[src/rtl/vdp_port_pkg.sv]
// Shared types and constants for the VDP CPU-port master: op codes, port numbers,
// control-byte prefixes, per-byte bus states and the command-to-byte expander.
package vdp_port_pkg;

    localparam int unsigned VPM_BYTES_MAX = 4;
    localparam int unsigned VPM_CNT_W     = 8;
    localparam int unsigned VPM_REG_W     = 6;
    localparam int unsigned VPM_ADDR_W    = 17;

    localparam logic [1:0] VDP_PORT_DATA = 2'd0;
    localparam logic [1:0] VDP_PORT_CTRL = 2'd1;
    localparam logic [1:0] VDP_PORT_PAL  = 2'd2;
    localparam logic [1:0] VDP_PORT_IND  = 2'd3;

    localparam logic [7:0] VDP_CTRL_REG_WR  = 8'h80;
    localparam logic [7:0] VDP_CTRL_VRAM_WR = 8'h40;
    localparam logic [7:0] VDP_REG_ADDR_HI  = 8'h0E;

    typedef enum logic [2:0] {
        VPM_WR_DATA   = 3'd0,
        VPM_RD_DATA   = 3'd1,
        VPM_WR_REG    = 3'd2,
        VPM_SET_WADDR = 3'd3,
        VPM_SET_RADDR = 3'd4,
        VPM_RD_STATUS = 3'd5,
        VPM_WR_PAL    = 3'd6,
        VPM_WR_IND    = 3'd7
    } vpm_op_e;

    typedef enum logic [2:0] {
        BUS_IDLE,
        BUS_SETUP,
        BUS_STROBE,
        BUS_HOLD,
        BUS_GAP
    } vpm_bus_state_e;

    typedef struct packed {
        logic [1:0] port;
        logic [7:0] data;
        logic       rd;
    } vpm_byte_t;

    typedef struct packed {
        logic [2:0]                       cnt;
        vpm_byte_t [VPM_BYTES_MAX-1:0]    bytes;
    } vpm_list_t;

    function automatic vpm_byte_t vpm_mk(logic [1:0] port, logic [7:0] data, logic rd);
        vpm_byte_t b;
        b.port = port;
        b.data = data;
        b.rd   = rd;
        return b;
    endfunction

    // One command becomes 1-4 port bytes, issued from index 0 upward.
    function automatic vpm_list_t vpm_expand(vpm_op_e op, logic [VPM_REG_W-1:0] rg,
                                             logic [7:0] data, logic [VPM_ADDR_W-1:0] addr);
        vpm_list_t lst;
        lst     = '0;
        lst.cnt = 3'd1;
        case (op)
            VPM_WR_DATA:   lst.bytes[0] = vpm_mk(VDP_PORT_DATA, data, 1'b0);
            VPM_RD_DATA:   lst.bytes[0] = vpm_mk(VDP_PORT_DATA, 8'h00, 1'b1);
            VPM_WR_REG: begin
                lst.cnt      = 3'd2;
                lst.bytes[0] = vpm_mk(VDP_PORT_CTRL, data, 1'b0);
                lst.bytes[1] = vpm_mk(VDP_PORT_CTRL, VDP_CTRL_REG_WR | {2'b00, rg}, 1'b0);
            end
            VPM_SET_WADDR, VPM_SET_RADDR: begin
                lst.cnt      = 3'd4;
                lst.bytes[0] = vpm_mk(VDP_PORT_CTRL, {5'b00000, addr[16:14]}, 1'b0);
                lst.bytes[1] = vpm_mk(VDP_PORT_CTRL, VDP_CTRL_REG_WR | VDP_REG_ADDR_HI, 1'b0);
                lst.bytes[2] = vpm_mk(VDP_PORT_CTRL, addr[7:0], 1'b0);
                lst.bytes[3] = vpm_mk(VDP_PORT_CTRL,
                                      ((op == VPM_SET_WADDR) ? VDP_CTRL_VRAM_WR : 8'h00)
                                      | {2'b00, addr[13:8]}, 1'b0);
            end
            VPM_RD_STATUS: lst.bytes[0] = vpm_mk(VDP_PORT_CTRL, 8'h00, 1'b1);
            VPM_WR_PAL:    lst.bytes[0] = vpm_mk(VDP_PORT_PAL, data, 1'b0);
            VPM_WR_IND:    lst.bytes[0] = vpm_mk(VDP_PORT_IND, data, 1'b0);
        endcase
        return lst;
    endfunction

endpackage

[src/rtl/vdp_port_master_if.sv]
// Command/response channel plus VDP CPU-port pins of the port master.
// master = the port master itself, slave = requester and VDP side.
interface vdp_port_master_if;
    import vdp_port_pkg::*;

    logic                  cmd_valid;
    logic                  cmd_ready;
    logic [2:0]            cmd_op;
    logic [VPM_REG_W-1:0]  cmd_reg;
    logic [7:0]            cmd_data;
    logic [VPM_ADDR_W-1:0] cmd_addr;
    logic                  rsp_valid;
    logic [7:0]            rsp_data;
    logic                  busy;
    logic                  csw_n;
    logic                  csr_n;
    logic [1:0]            mode;
    logic [7:0]            cd_o;
    logic                  cd_oe;
    logic [7:0]            cd_i;

    modport master (
        input  cmd_valid, cmd_op, cmd_reg, cmd_data, cmd_addr, cd_i,
        output cmd_ready, rsp_valid, rsp_data, busy, csw_n, csr_n, mode, cd_o, cd_oe
    );

    modport slave (
        output cmd_valid, cmd_op, cmd_reg, cmd_data, cmd_addr, cd_i,
        input  cmd_ready, rsp_valid, rsp_data, busy, csw_n, csr_n, mode, cd_o, cd_oe
    );

endinterface

[src/rtl/vdp_bus_cycle.sv]
// Single-byte SETUP/STROBE/HOLD/GAP engine for the VDP CPU port.
// Read strobes and the cd_i capture exist only when VDP_PORT_MASTER_RD_EN is defined.
module vdp_bus_cycle
    import vdp_port_pkg::*;
#(
    parameter int unsigned SETUP_CYC  = 2,
    parameter int unsigned STROBE_CYC = 6,
    parameter int unsigned HOLD_CYC   = 2,
    parameter int unsigned GAP_CYC    = 2
) (
    input  logic       clk_w,
    input  logic       reset_n_w,
    input  logic       start,
    input  vpm_byte_t  byte_in,
    output logic       done_c,
    output logic       csw_n,
    output logic       csr_n,
    output logic [1:0] mode,
    output logic [7:0] cd_o,
    output logic       cd_oe,
    input  logic [7:0] cd_i,
    output logic       rsp_valid,
    output logic [7:0] rsp_data
);

    vpm_bus_state_e       state;
    logic [VPM_CNT_W-1:0] cnt;
    logic                 rd_q;

    // A new byte may start in IDLE or in the final GAP cycle (back-to-back bytes).
    assign done_c = (state == BUS_IDLE) || ((state == BUS_GAP) && (cnt == '0));

    always_ff @(posedge clk_w or negedge reset_n_w) begin
        if (!reset_n_w) begin
            state <= BUS_IDLE;
            cnt   <= '0;
            rd_q  <= 1'b0;
            csw_n <= 1'b1;
            mode  <= 2'd0;
            cd_o  <= 8'h00;
            cd_oe <= 1'b0;
        end else begin
            case (state)
                BUS_SETUP: begin
                    if (cnt == '0) begin
                        state <= BUS_STROBE;
                        cnt   <= VPM_CNT_W'(STROBE_CYC - 1);
                        csw_n <= rd_q;
                    end else begin
                        cnt <= cnt - VPM_CNT_W'(1);
                    end
                end
                BUS_STROBE: begin
                    if (cnt == '0) begin
                        state <= BUS_HOLD;
                        cnt   <= VPM_CNT_W'(HOLD_CYC - 1);
                        csw_n <= 1'b1;
                    end else begin
                        cnt <= cnt - VPM_CNT_W'(1);
                    end
                end
                BUS_HOLD: begin
                    if (cnt == '0) begin
                        state <= BUS_GAP;
                        cnt   <= VPM_CNT_W'(GAP_CYC - 1);
                        cd_oe <= 1'b0;
                    end else begin
                        cnt <= cnt - VPM_CNT_W'(1);
                    end
                end
                BUS_GAP: begin
                    if (cnt == '0) begin
                        state <= BUS_IDLE;
                    end else begin
                        cnt <= cnt - VPM_CNT_W'(1);
                    end
                end
                default: ;
            endcase

            if (start && done_c) begin
                state <= BUS_SETUP;
                cnt   <= VPM_CNT_W'(SETUP_CYC - 1);
                rd_q  <= byte_in.rd;
                mode  <= byte_in.port;
                if (!byte_in.rd) begin
                    cd_o  <= byte_in.data;
                    cd_oe <= 1'b1;
                end
            end
        end
    end

`ifdef VDP_PORT_MASTER_RD_EN
    // Read strobe mirrors the write strobe; cd_i is taken in the last STROBE cycle.
    always_ff @(posedge clk_w or negedge reset_n_w) begin
        if (!reset_n_w) begin
            csr_n     <= 1'b1;
            rsp_valid <= 1'b0;
            rsp_data  <= 8'h00;
        end else begin
            rsp_valid <= 1'b0;
            if ((state == BUS_SETUP) && (cnt == '0) && rd_q) begin
                csr_n <= 1'b0;
            end
            if ((state == BUS_STROBE) && (cnt == '0)) begin
                csr_n <= 1'b1;
                if (rd_q) begin
                    rsp_valid <= 1'b1;
                    rsp_data  <= cd_i;
                end
            end
        end
    end
`else
    logic [7:0] unused_cd_i;
    assign unused_cd_i = cd_i;
    assign csr_n       = 1'b1;
    assign rsp_valid   = 1'b0;
    assign rsp_data    = 8'h00;
`endif

endmodule

[src/rtl/vdp_port_master.sv]
// Host-side VDP CPU-port initiator: expands one command into 1-4 timed port bytes.
// Reads are enabled by defining VDP_PORT_MASTER_RD_EN; otherwise read ops are dummy slots.
module vdp_port_master
    import vdp_port_pkg::*;
#(
    parameter int unsigned SETUP_CYC  = 2,
    parameter int unsigned STROBE_CYC = 6,
    parameter int unsigned HOLD_CYC   = 2,
    parameter int unsigned GAP_CYC    = 2
) (
    input logic             clk_w,
    input logic             reset_n_w,
    vdp_port_master_if.master bus
);

    vpm_list_t list_c;
    vpm_list_t list_q;
    logic [2:0] idx_q;
    logic       rdy_q;
    logic       busy_q;
    logic       accept_c;
    logic       more_c;
    logic       done_c;
    logic       start_c;
    vpm_byte_t  byte_c;

    assign accept_c = bus.cmd_valid & rdy_q;
    assign list_c   = vpm_expand(vpm_op_e'(bus.cmd_op), bus.cmd_reg, bus.cmd_data, bus.cmd_addr);
    assign more_c   = ~rdy_q & (idx_q < list_q.cnt);

    // First byte goes straight from the accepted command; later ones from the stored list.
    always_comb begin
        start_c = 1'b0;
        byte_c  = list_q.bytes[idx_q[1:0]];
        if (accept_c) begin
            start_c = 1'b1;
            byte_c  = list_c.bytes[0];
        end else if (more_c) begin
            start_c = 1'b1;
        end
    end

    always_ff @(posedge clk_w or negedge reset_n_w) begin
        if (!reset_n_w) begin
            rdy_q  <= 1'b1;
            busy_q <= 1'b0;
            idx_q  <= 3'd0;
            list_q <= '0;
        end else if (accept_c) begin
            rdy_q  <= 1'b0;
            busy_q <= 1'b1;
            list_q <= list_c;
            idx_q  <= 3'd1;
        end else if (!rdy_q && done_c) begin
            if (more_c) begin
                idx_q <= idx_q + 3'd1;
            end else begin
                rdy_q  <= 1'b1;
                busy_q <= 1'b0;
            end
        end
    end

    assign bus.cmd_ready = rdy_q;
    assign bus.busy      = busy_q;

    vdp_bus_cycle #(
        .SETUP_CYC  (SETUP_CYC),
        .STROBE_CYC (STROBE_CYC),
        .HOLD_CYC   (HOLD_CYC),
        .GAP_CYC    (GAP_CYC)
    ) u_cycle (
        .clk_w     (clk_w),
        .reset_n_w (reset_n_w),
        .start     (start_c),
        .byte_in   (byte_c),
        .done_c    (done_c),
        .csw_n     (bus.csw_n),
        .csr_n     (bus.csr_n),
        .mode      (bus.mode),
        .cd_o      (bus.cd_o),
        .cd_oe     (bus.cd_oe),
        .cd_i      (bus.cd_i),
        .rsp_valid (bus.rsp_valid),
        .rsp_data  (bus.rsp_data)
    );

endmodule
[src/flat_wrapper.sv]
// flat-port wrapper written by rule: the top's interface ports become plain ports
module vdp_port_master_flat import vdp_port_pkg::*;
#(
    parameter int unsigned SETUP_CYC  = 2,
    parameter int unsigned STROBE_CYC = 6,
    parameter int unsigned HOLD_CYC   = 2,
    parameter int unsigned GAP_CYC    = 2
)
  (clk_w, reset_n_w, bus_cmd_valid, bus_cmd_op, bus_cmd_reg, bus_cmd_data, bus_cmd_addr, bus_cd_i, bus_cmd_ready, bus_rsp_valid, bus_rsp_data, bus_busy, bus_csw_n, bus_csr_n, bus_mode, bus_cd_o, bus_cd_oe);
  vdp_port_master_if bus_i ();
  input logic clk_w;
  input logic reset_n_w;
  input wire logic [$bits(bus_i.cmd_valid)-1:0] bus_cmd_valid;
  input wire logic [$bits(bus_i.cmd_op)-1:0] bus_cmd_op;
  input wire logic [$bits(bus_i.cmd_reg)-1:0] bus_cmd_reg;
  input wire logic [$bits(bus_i.cmd_data)-1:0] bus_cmd_data;
  input wire logic [$bits(bus_i.cmd_addr)-1:0] bus_cmd_addr;
  input wire logic [$bits(bus_i.cd_i)-1:0] bus_cd_i;
  output wire logic [$bits(bus_i.cmd_ready)-1:0] bus_cmd_ready;
  output wire logic [$bits(bus_i.rsp_valid)-1:0] bus_rsp_valid;
  output wire logic [$bits(bus_i.rsp_data)-1:0] bus_rsp_data;
  output wire logic [$bits(bus_i.busy)-1:0] bus_busy;
  output wire logic [$bits(bus_i.csw_n)-1:0] bus_csw_n;
  output wire logic [$bits(bus_i.csr_n)-1:0] bus_csr_n;
  output wire logic [$bits(bus_i.mode)-1:0] bus_mode;
  output wire logic [$bits(bus_i.cd_o)-1:0] bus_cd_o;
  output wire logic [$bits(bus_i.cd_oe)-1:0] bus_cd_oe;
  assign bus_i.cmd_valid = bus_cmd_valid;
  assign bus_i.cmd_op = bus_cmd_op;
  assign bus_i.cmd_reg = bus_cmd_reg;
  assign bus_i.cmd_data = bus_cmd_data;
  assign bus_i.cmd_addr = bus_cmd_addr;
  assign bus_i.cd_i = bus_cd_i;
  assign bus_cmd_ready = bus_i.cmd_ready;
  assign bus_rsp_valid = bus_i.rsp_valid;
  assign bus_rsp_data = bus_i.rsp_data;
  assign bus_busy = bus_i.busy;
  assign bus_csw_n = bus_i.csw_n;
  assign bus_csr_n = bus_i.csr_n;
  assign bus_mode = bus_i.mode;
  assign bus_cd_o = bus_i.cd_o;
  assign bus_cd_oe = bus_i.cd_oe;
  vdp_port_master #(.SETUP_CYC(SETUP_CYC), .STROBE_CYC(STROBE_CYC), .HOLD_CYC(HOLD_CYC), .GAP_CYC(GAP_CYC)) u_core (.clk_w(clk_w), .reset_n_w(reset_n_w), .bus(bus_i));
endmodule
[config.mk]
export PLATFORM = asap7
export DESIGN_NAME = vdp_port_master_flat
export DESIGN_NICKNAME = d
export VERILOG_FILES = /design/src/rtl/vdp_port_pkg.sv /design/src/rtl/vdp_port_master_if.sv /design/src/rtl/vdp_bus_cycle.sv /design/src/rtl/vdp_port_master.sv /design/src/flat_wrapper.sv
export SDC_FILE = /design/constraint.sdc
export NUM_CORES = 1
export LEC_CHECK = 0
export BUFFER_PORTS_ARGS = -buffer_cell BUFx2_ASAP7_75t_R
export CAP_MARGIN = 40
export CORE_UTILIZATION = 55
export CORNER = BC
export DETAILED_ROUTE_END_ITERATION = 7
export PLACE_DENSITY = 0.78
export SLEW_MARGIN = 20
export SYNTH_ARGS = -nofsm -noshare
export SYNTH_HDL_FRONTEND = slang
export SYNTH_HIERARCHICAL = 1
export SYNTH_MINIMUM_KEEP_SIZE = 0
export SYNTH_SLANG_ARGS = --single-unit
[constraint.sdc]
# times in ps, capacitances in fF
create_clock -name clk_w -period 367 [get_ports clk_w]
set_input_delay 36.7 -clock clk_w [delete_from_list [all_inputs] [get_ports clk_w]]
set_output_delay 36.7 -clock clk_w [all_outputs]
set_load 5 [all_outputs]
==> results.cfg, run 1 <==
[sta]
max_freq_ghz = 3.93
setup_tns_ps = 0
relSlewSlack_pct = 51.5
fin_crit_ps = 254
finalHoldViolations = 0
setup_viol = 0
finalHoldWorstSlack_ps = 2.42
clock_skew_ps = 5.16
worst_pin_slew_ps = 155
post-route-period-util_pct = 69.3
drv_slew = 0
rsz0062_at_grt = no

[cts]
tritoncts = built
cts_setup_buffers = 0
root_buffer = BUFx2
htree_levels = 3
clk_latency_ps = 47
cts_inserted_buffers = 9
clk_pin_slew_ps = 24
numClockSinks = 65
clockBufferDepth = 2

[routing]
drt-m2-wl_um = 352
viasPerCell = 6.71
drt_iter0_drc = 143
drtAntennaViolNets = 0
top_layer_used = M5
wirelength_um = 977
drcViolationCount = 0
post_drt_wl_per_cell_um = 1.69
dr.pass1.iters = 3
vias = 3877
wl_m3_um = 472
wl_m4_um = 116

[logic_synthesis]
async_reset_ff_share_pct = 100
yosys.area.top_type = DFFASRHQNx1
synth_seq_cells = 65
netlist_instances = 372
synth_flop_cell = DFFASRHQNx1
synth_area_leaders = DFFASRHQNx1 46%, AO22x1 5.7%, INVx1 5.2%
synth_common_cells = 65 x DFFASRHQNx1, 63 x INVx1, 26 x AO21x1, 26 x OA21x2, 24 x NAND2x1
synth.distinct_cells = 39
yosysWarnings = 34
netlist_area_sq_um = 53.1
synth_compound_area_share_pct = 27.1
synth_xor_area_share_pct = 0.906
syn_area_per_cell_sq_um = 0.143
synthAdderAreaFrac_pct = 0
yosysSeqAreaShare_pct = 46.4
synthSimpleGateAreaFrac_pct = 14.8
netlist.area_leader.share_pct = 46.4
synth_comb_area_leader = compound AO/OA/AOI/OAI gates
yosysMostFrequentCell = DFFASRHQNx1

[floorplan]
initial_utilization_pct = 55.9
core-area_sq_um = 95.0
rows = 36
dieHeight_um = 11.8
die_w_um = 11.8
io_pins = 69
die-area_sq_um = 140

[hold_path]
min_from = bus_cmd_addr[7]
hp-class = in2reg

[worst_setup_path]
cp.arrival_ps = 286
crit_required_ps = 399
critPathMaxStageDelay_ps = 61
path_max_fanout = 9
cp-startpoint = u_core/u_cycle/cnt[0]
cp_cell_sequence = AND4x1 -> AO21x1 -> AND2x2 -> OA211x2 -> OA21x2 -> OR3x1 -> AND2x2
crit_cells = 7
cpMostUsedCell = AND2x2
slowest_stage = DFFASRHQNx1
crit_path_start_kind = flip-flop
rrSetupSlack_ps = 113
path_class = reg2reg
path_buf_inv = 0
r2r_end = u_core/idx_q[0]
worst_setup_path_end_kind = flip-flop
rr_worst_depth = 7
critPathTopFamily = simple AND/OR/NAND/NOR gates
worstSetupEndpoint = u_core/idx_q[0]
reg2reg_from = u_core/u_cycle/cnt[0]

[placed_design]
dpl.hpwl_um = 705
dp.cells = 540
placed_cell_area_sq_um = 59.7
finalWeightedCongestion = 0.535
port_buffers = 50

[grt]
grt_usage_pct = 8.95
grt_pass1_vias = 3660
grt_pass1_wl_mm = 1.65
globalRouteOverflowTotal = 0
grt_max_degree = 47

[cells_and_area]
fillers = 524
multiInputGateArea_sq_um = 22.7
stdcell_count = 578
fin_area_sq_um = 63.2
fin_nets = 547
diodes = 0
drive_above_1_share_pct = 32.2
seq_area_sq_um = 24.6
area_growth_pct = 18.9

[power]
p_per_area_nw_per_um2 = 22900
p_leak_nw = 28.9
vdd_drop_max_uv = 7780
p_total_w = 0.00145

[outcome]
outcome = finished, final reports clean

[job]
cap_violations = 0
## worst register-to-register path, stage delays in order, from the launching register on
cell and delay [ps]:
DFFASRHQNx1 61, AND4x1 50, AO21x1 38, AND2x2 25, OA211x2 20, OA21x2 19, OR3x1 13, AND2x2 14
## where the power goes
group	internal (W)	total [W]	switching [W]
combinational	0.000366	0.000739	0.000373
clock	0.000104	0.000204	0.0000998
sequential	0.000413	0.000503	0.0000901
total	0.000883	0.00145	0.000563
## layout make-up
type	instances	share of cell area, %
well taps	72	3.32
clock inverters	2	0.323
multi-input cells	210	36.0
repair buffers	77	9.21
tie cells	75	5.19
inverters	64	4.50
flip-flops and latches	65	39.0
clock buffers	13	2.42
## placed cells by master (no fill, tap or decap), drive strengths merged
cell / netlist / layout
XNOR2: 3 / 3
NOR2: 9 / 9
OR2: 2 / 2
AO221: 6 / 6
BUF: 30 / 90
AND5: 2 / 2
OR5: 1 / 1
AO21: 27 / 27
INV: 64 / 66
AO31: 1 / 1
AOI21: 4 / 4
AOI22: 1 / 1
DFFASRHQN: 65 / 65
OA211: 16 / 16
AND3: 13 / 13
NAND2: 24 / 24
AO222: 6 / 6
OA22: 3 / 3
AND2: 9 / 9
OAI21: 5 / 5
OAI22: 2 / 2
OA21: 26 / 26
OR4: 12 / 12
AO32: 2 / 2
TIELO: 1 / 9
OR3: 8 / 8
AO22: 23 / 23
AOI211: 1 / 1
TIEHI: 2 / 66
AND4: 4 / 4
## sequential cells by signal, indices dropped and copies added (netlist names), 2 cells and up
name,flops
u_core/u_cycle/state,3
u_core/idx_q,3
u_core/list_q,36
u_core/u_cycle/cd_o,8
u_core/u_cycle/mode,2
u_core/u_cycle/cnt,8
## routing by layer
metal	track usage, %	vias up
M5	2.80	0
M1	-	1472
M6	0	0
M7	0	-
M3	17.2	263
M2	21.7	2097
M4	2.47	45
## worst min-delay path by stage
stage	to	slack (ps)	cells after the start
floorplan	u_core/bus.cmd_ready	11	0
global placement	u_core/list_q[44]	38	1
detailed placement	u_core/list_q[44]	38	1
CTS	u_core/list_q[6]	0.06	2
global route	u_core/list_q[30]	0.1	2
finish	u_core/list_q[30]	2	2
## repair_timing
action	in CTS	in global routing
gates resized for setup	0	0
endpoints found under the hold margin	15	8
hold buffers	15	8
## stage by stage
step / util, % / setup WS [ps]
2_1_floorplan: - / 132
3_3_place_gp: 62.6 / 123
3_5_place_dp: 62.9 / 121
4_1_cts: 65.9 / 115
5_1_grt: 66.5 / 106
6_report: 66.5 / 113
## logic make-up (layout without fill, tap and decap cells)
kind of cell	count (synthesis)	after routing
flops	65	65
other cells	3	75
simple gates	84	84
buf+inv	94	156
compound gates	123	123
xor+xnor	3	3
Power figures use the tool's default switching activity.
==> run 2: changes to the inputs <==
Settings changed: ABC_AREA set to 1, CORE_UTILIZATION 55 to 52, PLACE_DENSITY 0.78 to 0.77.
Clock period 367 ps to 220 ps, I/O delays scaled along.
==> run 2 against run 1 <==
  * Power up 8.4%
  * Clock skew down 1.1 ps
  * Sequential share of layout area down 5.2 points
  * Sequential cell count unchanged
  * First-iteration DRC count down 54%
  * Setup slack worse by 100 ps
  * Critical path depth unchanged
  * Critical path type unchanged
  * Critical endpoint is now u_core/u_cycle/cd_o[2]
==> results.cfg, run 2 <==
[grt]
globalRouteOverflowTotal = 0
grt_max_degree = 30
grt_usage_pct = 9.06
grt_pass1_vias = 4063
global_route.usage.m2_pct = 19.7
top_usage_layer = M2
grtUsagem3_pct = 19.1
grt_pass1_wl_mm = 1.88
gr-usage-m4_pct = 2.43

[logic_synthesis]
synth_area_leaders = DFFASRHQNx1 43%, OAI21x1 8.3%, NAND2x1 7.1%
synthAdderAreaFrac_pct = 0
yosysWarnings = 34
synth_xor_area_share_pct = 0.277
synth_flop_cell = DFFASRHQNx1
async_reset_ff_share_pct = 100
yosysSeqAreaShare_pct = 42.6
synth_comb_area_leader = simple AND/OR/NAND/NOR gates
syn_area_per_cell_sq_um = 0.138
netlist_instances = 418
synthSimpleGateAreaFrac_pct = 23.6
netlist.area_leader.share_pct = 42.6
yosys.area.top_type = DFFASRHQNx1
yosysMostFrequentCell = DFFASRHQNx1
synth_common_cells = 65 x DFFASRHQNx1, 56 x INVx1, 47 x NAND2x1
netlist_area_sq_um = 57.8
synth.distinct_cells = 32
synth_compound_area_share_pct = 23.6
synth_seq_cells = 65

[placed_design]
place_ws_ps = 12.4
dpl.hpwl_um = 835
dp.cells = 615
port_buffers = 50
finalWeightedCongestion = 0.515

[worst_setup_path]
path_class = reg2reg
cp.arrival_ps = 243
crit_required_ps = 252
crit_path_start_kind = flip-flop
worst_setup_path_end_kind = flip-flop
path_max_fanout = 10

[cells_and_area]
top_register = u_core/list_q
reg_top3 = u_core/list_q (36), u_core/u_cycle/cd_o (8), u_core/u_cycle/cnt (8)
largest_register_ffs = 36
fin_nets = 655
area_growth_pct = 25.9
final_common_cell = BUFx2
diodes = 0
stdcell_count = 690
final_cell_mix = 118 x BUFx2, 66 x TIEHIx1, 65 x DFFASRHQNx1, 53 x INVx1, 47 x NAND2x1
fillers = 541
drive_above_1_share_pct = 32.9

[sta]
setup_viol = 0
fin_crit_ps = 212
relSlewSlack_pct = 78.7
drv_slew = 0
fin_ws_ps = 8.27
max_freq_ghz = 4.72
setup_tns_ps = 0
finalHoldWorstSlack_ps = 4.82
finalHoldViolations = 0
worst_pin_slew_ps = 68.2
post-route-period-util_pct = 96.2
clock_skew_ps = 4.03

[cts]
cts_inserted_buffers = 9
clockBufferDepth = 2
root_buffer = BUFx2
clk_pin_slew_ps = 23
numClockSinks = 65
clk_latency_ps = 46
tritoncts = built
htree_levels = 3

[power]
p_per_area_nw_per_um2 = 21500
vdd_drop_max_uv = 8050
p_total_w = 0.00157
p_leak_nw = 37.1

[floorplan]
die-area_sq_um = 157
dieHeight_um = 12.5
rows = 38
initial_utilization_pct = 53.8
io_pins = 69
die_w_um = 12.5
core-area_sq_um = 107

[routing]
drtAntennaViolNets = 0
drcViolationCount = 0
post_drt_wl_per_cell_um = 1.63
dr.pass1.iters = 4
wirelength_mm = 1.12
drt_iter0_drc = 66
viasPerCell = 6.14
vias = 4234

[hold_path]
hp-class = in2reg

[outcome]
outcome = finished, final reports clean

[job]
cap_violations = 0
==> run 2: changes by cell type in the layout (fill, tap and decap cells not counted), moves of 15 or more <==
cell	previous run	this run
AO22x1	23	3
BUFx2	82	118
BUFx3	3	25
NAND2x1	24	47
NOR2x1	9	41
OA211x2	16	1
OA21x2	26	10
OAI21x1	5	41
==> run 2: final cells by class <==
type                            count  area, sq um  share of cell area (%)
Clock buffer                       14         1.44                    1.98
Clock inverter                      1       0.0875                   0.120
Inverter                           65         3.09                    4.25
Multi-Input combinational cell    259         27.6                    37.9
Sequential cell                    65         24.6                    33.9
Tap cell                           76         2.22                    3.04
Tie cell                           75         3.28                    4.51
Timing Repair Buffer              135         10.4                    14.3
==> run 2: layer usage <==
layer	routed length [um]	part of all wire, %	vias up
M1	-	-	1648
M2	382	34	2284
M3	596	53	257
M4	108	9.6	45
M5	34	3.0	0
M6	0	0	0
M7	0	0	-
==> run 2: final timing paths <==
path,startpoint,to,slack (ps),cells past startpoint
worst max-delay path,u_core/idx_q[1],u_core/u_cycle/cd_o[2],8,7
worst max register to register,u_core/idx_q[1],u_core/u_cycle/cd_o[2],8,7
max in group asynchronous,reset_n_w,u_core/list_q[28],153,5
min in group asynchronous,reset_n_w,u_core/list_q[45],10,4
worst min register to register,u_core/u_cycle/rd_q,u_core/u_cycle/rd_q,39,1
worst min-delay path,bus_cmd_op[0],u_core/list_q[40],5,3
==> run 2: cells by family (layout without fill, tap and decap cells) <==
logic type,Yosys count,after routing
simple gates,135,135
compound gates,123,123
buf+inv,91,215
flops,65,65
other cells,3,75
xor+xnor,1,1
==> run 2: what timing repair did <==
action | CTS | global route
setup buffers | 0 | 3
resized for setup | 0 | 3
hold endpoints to repair | 50 | 3
endpoints found under the setup margin | 0 | 11
hold buffers | 53 | 4
==> run 2: power by group <==
group          internal (W)  leakage, nW  switching [W]
combinational      0.000281         28.7       0.000438
clock              0.000150         1.15       0.000159
sequential         0.000473         7.28      0.0000653
total              0.000904         37.1       0.000663
==> run 2: metrics by stage <==
stage / instance area, sq um / util, %
4_1_cts: 72.1 / 67.1
6_report: 72.8 / 67.7
3_3_place_gp: 66.7 / 62.1
3_5_place_dp: 66.7 / 62.1
2_1_floorplan: 61.2 / -
5_1_grt: 72.8 / 67.7
==> run 2: critical path: stages (launching register included) <==
cell and delay [ps]:
DFFASRHQNx1 54, BUFx3 25, NAND2x1 32, INVx2 15, OA21x2 23, INVx2 20, NAND3x1 15, NAND2x2 9
